<file path="src/rtl/debug_overlay_writer.sv">
// Scans NUM_PROBES probe words and paints each as MSB-first hex glyphs into the BAM, one row per probe.
// Optional feature DEBUG_OVERLAY_DIRTY_EN: rows whose probe value is unchanged since last painted are skipped.
module debug_overlay_writer #(
  parameter int CHARS_PER_ROW = 80,
  parameter int NUM_PROBES    = 42,
  parameter int DATA_WIDTH    = 32,
  parameter int ROW_BASE      = 0,
  parameter int COL_BASE      = 13,
  parameter int ADDR_WIDTH    = 13,
  localparam int DIGITS = DATA_WIDTH / 4,
  localparam int IDX_W  = (NUM_PROBES > 1) ? $clog2(NUM_PROBES) : 1,
  localparam int DIG_W  = (DIGITS > 1) ? $clog2(DIGITS) : 1
) (
  input  logic                  clk,
  input  logic                  rst_n,
  input  logic                  enable,
  input  logic                  force_all,
  output logic [IDX_W-1:0]      probe_sel,
  input  logic [DATA_WIDTH-1:0] probe_data,
  output logic                  bg_wrt,
  input  logic                  bg_ready,
  output logic [ADDR_WIDTH-1:0] bam_addr,
  output logic [7:0]            bam_write_data,
  output logic                  busy,
  output logic                  frame_done
);

  typedef enum logic [2:0] {IDLE, SEL, LATCH, WRITE, NEXT} state_t;

  state_t                state_q;
  logic [IDX_W-1:0]      idx_q;
  logic [DIG_W-1:0]      digit_q;
  logic [DATA_WIDTH-1:0] hold_q;
  logic [IDX_W-1:0]      probe_sel_q;
  logic                  bg_wrt_q;
  logic [ADDR_WIDTH-1:0] bam_addr_q;
  logic [7:0]            bam_data_q;
  logic                  busy_q;
  logic                  frame_done_q;

  logic                  row_dirty_d;
  logic [DATA_WIDTH-1:0] next_sh_d;

  function automatic logic [7:0] glyph(input logic [3:0] n);
    return (n < 4'd10) ? (8'h10 + {4'h0, n}) : (8'h17 + {4'h0, n});
  endfunction

  function automatic logic [ADDR_WIDTH-1:0] row_addr(input logic [IDX_W-1:0] i);
    return (ADDR_WIDTH'(ROW_BASE) + ADDR_WIDTH'(i)) * ADDR_WIDTH'(CHARS_PER_ROW)
           + ADDR_WIDTH'(COL_BASE);
  endfunction

  // Top nibble of this shifted copy is the glyph source for the next digit.
  assign next_sh_d = hold_q << {digit_q + DIG_W'(1), 2'b00};

`ifdef DEBUG_OVERLAY_DIRTY_EN
  logic [DATA_WIDTH-1:0] shadow_q [NUM_PROBES];
  logic [NUM_PROBES-1:0] valid_q;

  assign row_dirty_d = force_all || !valid_q[idx_q] || (shadow_q[idx_q] != probe_data);

  always_ff @(posedge clk or negedge rst_n) begin
    if (!rst_n) begin
      valid_q <= '0;
      for (int i = 0; i < NUM_PROBES; i++) shadow_q[i] <= '0;
    end else begin
      if (force_all) valid_q <= '0;
      // Later assignment wins, so a row repainted during force_all stays valid.
      if (state_q == LATCH && row_dirty_d) begin
        valid_q[idx_q]  <= 1'b1;
        shadow_q[idx_q] <= probe_data;
      end
    end
  end
`else
  assign row_dirty_d = 1'b1 | force_all;
`endif

  always_ff @(posedge clk or negedge rst_n) begin
    if (!rst_n) begin
      state_q      <= IDLE;
      idx_q        <= '0;
      digit_q      <= '0;
      hold_q       <= '0;
      probe_sel_q  <= '0;
      bg_wrt_q     <= 1'b0;
      bam_addr_q   <= '0;
      bam_data_q   <= '0;
      busy_q       <= 1'b0;
      frame_done_q <= 1'b0;
    end else begin
      frame_done_q <= 1'b0;
      case (state_q)
        IDLE: begin
          if (enable) begin
            idx_q       <= '0;
            probe_sel_q <= '0;
            busy_q      <= 1'b1;
            state_q     <= SEL;
          end
        end
        SEL: state_q <= LATCH;
        LATCH: begin
          hold_q  <= probe_data;
          digit_q <= '0;
          if (row_dirty_d) begin
            bg_wrt_q   <= 1'b1;
            bam_addr_q <= row_addr(idx_q);
            bam_data_q <= glyph(probe_data[DATA_WIDTH-1 -: 4]);
            state_q    <= WRITE;
          end else begin
            state_q <= NEXT;
          end
        end
        WRITE: begin
          if (bg_ready) begin
            if (digit_q == DIG_W'(DIGITS - 1)) begin
              bg_wrt_q <= 1'b0;
              state_q  <= NEXT;
            end else begin
              digit_q    <= digit_q + DIG_W'(1);
              bam_addr_q <= bam_addr_q + ADDR_WIDTH'(1);
              bam_data_q <= glyph(next_sh_d[DATA_WIDTH-1 -: 4]);
            end
          end
        end
        NEXT: begin
          if (idx_q == IDX_W'(NUM_PROBES - 1)) begin
            frame_done_q <= 1'b1;
            busy_q       <= 1'b0;
            state_q      <= IDLE;
          end else begin
            idx_q       <= idx_q + IDX_W'(1);
            probe_sel_q <= idx_q + IDX_W'(1);
            state_q     <= SEL;
          end
        end
        default: state_q <= IDLE;
      endcase
    end
  end

  assign probe_sel      = probe_sel_q;
  assign bg_wrt         = bg_wrt_q;
  assign bam_addr       = bam_addr_q;
  assign bam_write_data = bam_data_q;
  assign busy           = busy_q;
  assign frame_done     = frame_done_q;

endmodule

</file>
<file path="config.mk">
export PLATFORM = ihp-sg13g2
export DESIGN_NAME = debug_overlay_writer
export DESIGN_NICKNAME = d
export VERILOG_FILES = /design/src/rtl/debug_overlay_writer.sv
export SDC_FILE = /design/constraint.sdc
export NUM_CORES = 1
export LEC_CHECK = 0
export BUFFER_PORTS_ARGS = -buffer_cell sg13g2_buf_1
export CORE_MARGIN = 18
export CORE_UTILIZATION = 51
export CTS_BUF_LIST = sg13g2_buf_4 sg13g2_buf_8 sg13g2_buf_16
export DETAILED_ROUTE_END_ITERATION = 8
export PLACE_DENSITY = 0.78
export SLEW_MARGIN = 20
export SYNTH_ARGS = -nofsm -noshare
export SYNTH_HDL_FRONTEND = slang
export SYNTH_SLANG_ARGS = --single-unit
</file>
<file path="constraint.sdc">
create_clock -name clk -period 1.2 [get_ports clk]
set_input_delay 0.24 -clock clk [delete_from_list [all_inputs] [get_ports clk]]
set_output_delay 0.24 -clock clk [all_outputs]
set_load 0.01 [all_outputs]
</file>
==> results of run 1 <==
==> cells in the mapped netlist (all sizes together) <==
master   n
nor2b    5
a221oi   5
mux2    46
tielo    1
nor2    31
and4     1
or4      2
nand2   16
mux4     1
xnor2    5
nor4     2
nand3b   2
nand4    7
o21ai   43
buf     25
or3      1
nor3    15
nand2b  12
xor2     3
a21oi   23
a21o     9
nand3   11
and2    10
dfrbpq  66
a22oi   10
inv     21
or2      2
==> report_power, final <==
group | switching [mW] | internal, mW
Combinational | 1.91 | 2.14
Clock | 0.810 | 2.07
Sequential | 0.427 | 4.29
==> final cells by class <==
class	count	area, um^2
sequential	66	3250
timing repair buffer	192	1850
inverter	21	114
fill	505	3330
clock inverter	14	76.2
clock buffer	17	740
tie	2	14.5
multi-input combinational	262	3000
==> sequential cells by signal (all words and copies together) (netlist names) <==
name and cells:
hold_q 32, bam_addr 13, bam_write_data 6, probe_sel 6
digit_q 3, state_q 3, bg_wrt 1, busy 1
frame_done 1
==> kinds of logic after synthesis <==
group | count (synthesis) | synth area share
muxes | 47 | 0.133
DFF | 66 | 0.493
xor gates and xnor gates | 8 | 0.0177
buffers and inverters | 46 | 0.0586
other | 1 | 0.00111
AOI/OAI and AO/OA | 90 | 0.136
and+or+nand+nor | 117 | 0.161
==> critical path: stages (launching register included) <==
cell and delay (ns):
sg13g2_dfrbpq_2 0.22, sg13g2_buf_2 0.10, sg13g2_mux2_1 0.14, sg13g2_nor3_1 0.06
sg13g2_nor4_2 0.22, sg13g2_nand2_1 0.14, sg13g2_xnor2_1 0.14, sg13g2_a221oi_1 0.14
==> per-layer routing <==
metal / vias up / global-route usage
Metal3: 149 / 0.131
Metal2: 1665 / 0.237
Metal4: 2 / 0.00166
Metal5: - / 0
Metal1: 1761 / -
==> cells in the final DEF, fill, tap and decap left out, drive strengths merged, types with 3 or more instances in the layout <==
cell | Yosys | routed
a21oi | 23 | 23
and2 | 10 | 10
mux2 | 46 | 46
buf | 25 | 181
xor2 | 3 | 3
a21o | 9 | 9
dfrbpq | 66 | 66
nand4 | 7 | 7
a221oi | 5 | 5
xnor2 | 5 | 5
dlygate4sd3 | 0 | 28
nor3 | 15 | 15
inv | 21 | 35
nand2 | 16 | 16
nor2 | 31 | 31
nand3 | 11 | 11
nor2b | 5 | 5
nand2b | 12 | 12
a22oi | 10 | 10
o21ai | 43 | 43
==> what timing repair did <==
item	in CTS	in global routing
endpoints found under the hold margin	28	0
pin swaps	3	16
endpoints found under the setup margin	15	37
resized for setup	8	20
hold buffers	28	0
setup buffers	0	15
==> final timing paths <==
kind / start / endpoint / slack (ns) / cells after the start
max in group asynchronous: rst_n / bam_write_data[5] / 0.80 / 3
setup reg to reg: digit_q[2] / bam_write_data[0] / -0.1 / 7
setup / recovery: digit_q[2] / bam_write_data[0] / -0.1 / 7
min in group asynchronous: rst_n / frame_done / 0.06 / 2
hold / removal: probe_data[30] / hold_q[30] / 0.03 / 3
hold reg to reg: bam_write_data[5] / bam_write_data[5] / 0.30 / 2
==> through the flow <==
step                cells  setup slack [ns]  hold slack (ns)
finish                574           -0.0985           0.0256
global route          574            -0.145          0.00131
CTS                   559           -0.0235          0.00203
detailed placement    500           -0.0623            0.283
global placement      499           -0.0586            0.278
floorplan             376           0.00295            0.263
==> parameters.txt, run 1 <==
Parameter                              Value

Status
  Outcome ... complete, but fails checks
  Violations in the final reports ... fanout limit, setup timing

Floorplanning
  Die extent in x ... 149 um
  Die Outline Area ... about 22000 um^2
  Core outline area ... 12400 um^2
  Count of boundary I/O pins ... 67
  Cell Rows ... 29
  Die Y ... 149 um
  Tap cell instance count ... 0
  Effective utilization at floorplan ... 0.531

Place
  Area post-placement ... 7520 um^2
  Count of buffers inserted at the top-level ports ... 63
  Final weighted congestion of routability-driven global placement ... 0.504
  Post-detail-place hpwl ... 9920 um

Worst hold path
  Class of the most critical hold timing path ... in -> reg

Layout
  Post-layout instance area ... 9040 um^2
  Fraction of final layout cells with drive strength greater than 1 ... 0.124
  Area Growth Syn to Fin ... 37.7%
  Ant diodes ... 0
  Final cell utilization of the core ... 0.731
  Post-layout nets ... 599

Flow run
  Max-cap violation count ... 0

Timing
  Max transition margin ... 0.860
  Total setup violations reported at the end of the flow ... 5
  Final Critical Period ... 1.30 ns
  Timing-limited maximum frequency ... 770 MHz
  Number of max-fanout violations in the final report ... 1
  Transition at the pin with the smallest max-transition slack ... about 0.35 ns
  Fin Clk Skew ... around 0.010 ns
  Final Hold Viols ... 0
  Worst setup slack after layout ... -0.0985 ns
  Unrepaired setup endpoints after global routing ... yes
  Sum of negative setup slack ... -0.193 ns
  Share of the clock period used by the worst path after layout ... 1.08
  Count of final max-slew check failures ... 0

Critical path
  Setup Crit Path Kind ... reg -> reg
  Required time reported for the critical path endpoint ... 1.52 ns
  Launching element type of the critical path ... flip-flop
  Data arrival time of the critical path ... 1.62 ns
  Largest fanout of any net on the critical path ... 5
  Nature of the critical path endpoint ... flip-flop

Routing
  Number of vias after detailed routing ... 3577
  Remaining antenna violation count after routing ... 0
  DRC errors left ... 0
  Routed length on Metal4 ... between 800 and 900 um
  Highest layer used for signal routing ... Metal5
  Final wirelength ... 14900 um
  Per-cell via count in the routed design ... ~6.2
  First DRT Iteration DRCs ... 293
  Number of detailed-routing iterations run before antenna repair ... 4
  Post-detailed-route wirelength per cell ... 25.9 um
  DR WL Metal3 ... 6190 um
  Wire length on Metal2 ... a little under 8000 um

Clock network
  H-tree level count ... 4
  Clock transition at the registers of the reported paths ... 0.03 ns
  CTS tree ... done
  Source-to-sink clock delay at the later pin of the worst-skew pair ... 0.46 ns
  Number of buffers added by the clock tree synthesis step ... 17
  Clock root buffer ... sg13g2_buf_4
  Maximum buffer depth of the clock tree ... 2
  Total clock sinks ... 66

Synth
  Fraction of the yosys area taken by sequential cells ... 0.493
  Number of distinct standard cells referenced by the synthesized netlist ... 35
  Cells after Synth ... around 380
  Dominant cells by area after synthesis ... sg13g2_dfrbpq_1, sg13g2_mux2_1, sg13g2_o21ai_1
  Cell area after technology mapping ... 6560 um^2
  Yosys top cell area share ... 0.493
  Synthesized area divided by synthesized cell count ... 17.5 um^2
  Yosys warning count ... 1
  Flip-flop and latch count after synthesis ... 66
  Cell taking the most area after synthesis ... sg13g2_dfrbpq_1

Global route
  Global-route wire length before repair ... 22200 um
  Pin count of the biggest net entering global routing ... 17
  Via count of the first global-routing pass ... 3441
  Initial antenna violation count ... 0
  Remaining global-route overflow ... 0
  GR Util All Layers ... 0.0895

Power
  Power per Cell Area ... 1290 nW/um^2
  Total Power ... 11.7 mW
  Total leakage power ... 292 nW
  Max IR drop VDD ... 22.5 mV
No activity file was read; power rests on OpenSTA's default activity.
==> inputs of run 2 (changes only) <==
Settings changed: CAP_MARGIN from default to 25, SETUP_SLACK_MARGIN from default to 0.15, SKIP_CTS_REPAIR_TIMING from default to 1.
==> run 2 against run 1 <==
  * The run still ends with fanout limit, setup timing unresolved
  * Via count increased by 2.6%
  * Non-clock buffer count increased by 16
  * Register-to-register slack got worse by 0.03 ns
  * Flip-flop and latch count unchanged
  * Clock power about the same
  * Worst setup slack got worse by 0.031 ns
  * Cell count increased by 2.8%
  * Power increased by 2.6%
  * Die area unchanged
  * Hold slack got worse by 0.00079 ns
  * Critical path depth unchanged
  * Critical path type unchanged
  * Highest routed layer unchanged
==> parameters.txt, run 2 (synthesized netlist as in run 1, its figures left out) <==
Parameter                              Value

Layout
  Final cell utilization of the core ... 0.760
  Most flop-heavy register ... hold_q
  Leading cell type in the layout, fill and taps excluded ... sg13g2_buf_1
  Area Growth Syn to Fin ... 43.1%
  Ant diodes ... 0
  Fraction of final layout cells with drive strength greater than 1 ... 0.183
  Number of fill cells ... around 450
  Highest-count cells in the layout ignoring fill and taps ... sg13g2_buf_1, sg13g2_mux2_1, sg13g2_dfrbpq_1, sg13g2_o21ai_1, sg13g2_inv_1
  Post-layout nets ... 615
  Flip-flop count of the largest register after layout ... 32
  Post-layout instance area ... 9390 um^2

Global route
  Metal3 routing resource usage after global routing ... 0.127
  Pin count of the biggest net entering global routing ... 17
  GRT busiest layer ... Metal2
  Metal2 GRT Util ... 0.198
  Remaining global-route overflow ... 0
  Global-route wire length before repair ... 19900 um
  Via count of the first global-routing pass ... 3273
  GR Util All Layers ... 0.0795
  Initial antenna violation count ... 0
  Metal4 demand-to-capacity share in global routing ... 0.000830

Worst hold path
  Class of the most critical hold timing path ... in -> reg
  Worst Min Path Start ... probe_data[28]
  Hold Path Depth ... 2

Critical path
  Required time reported for the critical path endpoint ... 1.54 ns
  Launching element type of the critical path ... flip-flop
  Beginning of the worst register-to-register path ... digit_q[2]
  R2R Setup Slk ... -0.13 ns
  Worst stage delay on the critical path ... approximately 0.24 ns
  Nature of the critical path endpoint ... flip-flop
  Slowest library cell on the worst path ... sg13g2_dfrbpq_2
  Worst-case reg-to-reg path depth ... 7
  Critical path endpoint ... bam_write_data[4]
  Largest fanout of any net on the critical path ... 5
  Critical path, cell by cell ... buf_8 > mux2_1 > nor4_2 > nor4_2 > a221oi_1 > buf_2 > a21o_1
  Start point of the critical path ... digit_q[2]
  Data arrival time of the critical path ... 1.67 ns
  Setup Crit Path Kind ... reg -> reg
  CP most frequent cell ... sg13g2_nor4_2
  Worst flop-to-flop path endpoint ... bam_write_data[4]

Routing
  Final wirelength ... 15300 um
  DRC errors left ... 0
  First DRT Iteration DRCs ... 377
  Number of detailed-routing iterations run before antenna repair ... 5
  Remaining antenna violation count after routing ... 0
  Number of vias after detailed routing ... 3670
  Post-detailed-route wirelength per cell ... 26.0 um
  Per-cell via count in the routed design ... 6.22

Timing
  Max transition margin ... 0.868
  Number of max-fanout violations in the final report ... 1
  Timing-limited maximum frequency ... approximately 750 MHz
  Transition at the pin with the smallest max-transition slack ... 0.330 ns
  Total setup violations reported at the end of the flow ... 14
  Worst hold margin ... 0.0248 ns
  Final Critical Period ... 1.33 ns
  Sum of negative setup slack ... -0.629 ns
  Worst setup slack after layout ... -0.129 ns
  Final Hold Viols ... 0
  Count of final max-slew check failures ... 0
  Share of the clock period used by the worst path after layout ... 1.11
  Fin Clk Skew ... between 0.007 and 0.008 ns
  Unrepaired setup endpoints after global routing ... yes

Status
  Outcome ... complete, but fails checks
  Violations in the final reports ... fanout limit, setup timing

Clock network
  Number of buffers added by the clock tree synthesis step ... 17
  Clock root buffer ... sg13g2_buf_4
  Clock transition at the registers of the reported paths ... approximately 0.030 ns
  Total clock sinks ... 66
  H-tree level count ... 4
  CTS tree ... done
  Source-to-sink clock delay at the later pin of the worst-skew pair ... 0.46 ns
  Maximum buffer depth of the clock tree ... 2

Power
  Max IR drop VDD ... 22.9 mV
  Total Power ... about 12 mW
  Power per Cell Area ... between 1000 and 1500 nW/um^2
  Total leakage power ... 288 nW

Flow run
  Max-cap violation count ... 0

Floorplanning
  Tap cell instance count ... 0
  Count of boundary I/O pins ... between 60 and 70
  Core outline area ... around 12000 um^2
  Effective utilization at floorplan ... 0.531
  Die extent in x ... 149 um
  Die Outline Area ... 22300 um^2
  Die Y ... 149 um
  Cell Rows ... 29

Place
  Post-detail-place hpwl ... 9750 um
  Area post-placement ... 7520 um^2
  Final weighted congestion of routability-driven global placement ... 0.492
  Count of buffers inserted at the top-level ports ... 63
## run 2: cell types whose count changed in the layout (fill, tap and decap cells not counted), sizes merged
| cell | delta |
|---|---|
| buf | +15 |
| dlygate4sd3 | +1 |
## run 2: critical path, delay by kind of cell (launching register included)
family / cells / cell delay (ns)
simple gates: 2 / 0.30
buf+inv: 2 / 0.25
compound gates: 2 / 0.25
flops: 1 / 0.24
mux: 1 / 0.18
## run 2: where the power goes
group | switching (mW) | internal [mW]
Sequential | 0.431 | 4.32
Clock | 0.824 | 2.07
Combinational | 1.94 | 2.36
Total | 3.20 | 8.76
## run 2: worst min-delay path by stage
stage | to | slack (ns)
final | hold_q[28] | 0.02
after global routing | hold_q[28] | 0.0009
after CTS | hold_q[0] | -0.05
after detailed placement | hold_q[30] | 0.28
after global placement | hold_q[30] | 0.28
after floorplan | hold_q[30] | 0.26
## run 2: final cells by class
| type | instances | area [um^2] | share of cell area |
|---|---|---|---|
| tie | 2 | 14.5 | 0.00155 |
| timing repair buffer | 208 | 2170 | 0.231 |
| sequential | 66 | 3270 | 0.348 |
| multi-input combinational | 262 | 3000 | 0.320 |
| clock inverter | 14 | 76.2 | 0.00811 |
| inverter | 21 | 114 | 0.0122 |
| clock buffer | 17 | 740 | 0.0788 |
## run 2: through the flow
step	setup slack, ns	instances
finish	-0.129	590
global route	-0.188	590
CTS	-0.0417	531
detailed placement	-0.0392	500
global placement	0.00201	500
floorplan	0.0355	376
## run 2: metal layers
metal   part of all wire  wire [um]
Metal2              0.52       8010
Metal5            0.0033         50
Metal3              0.40       6200
Metal4             0.069       1050
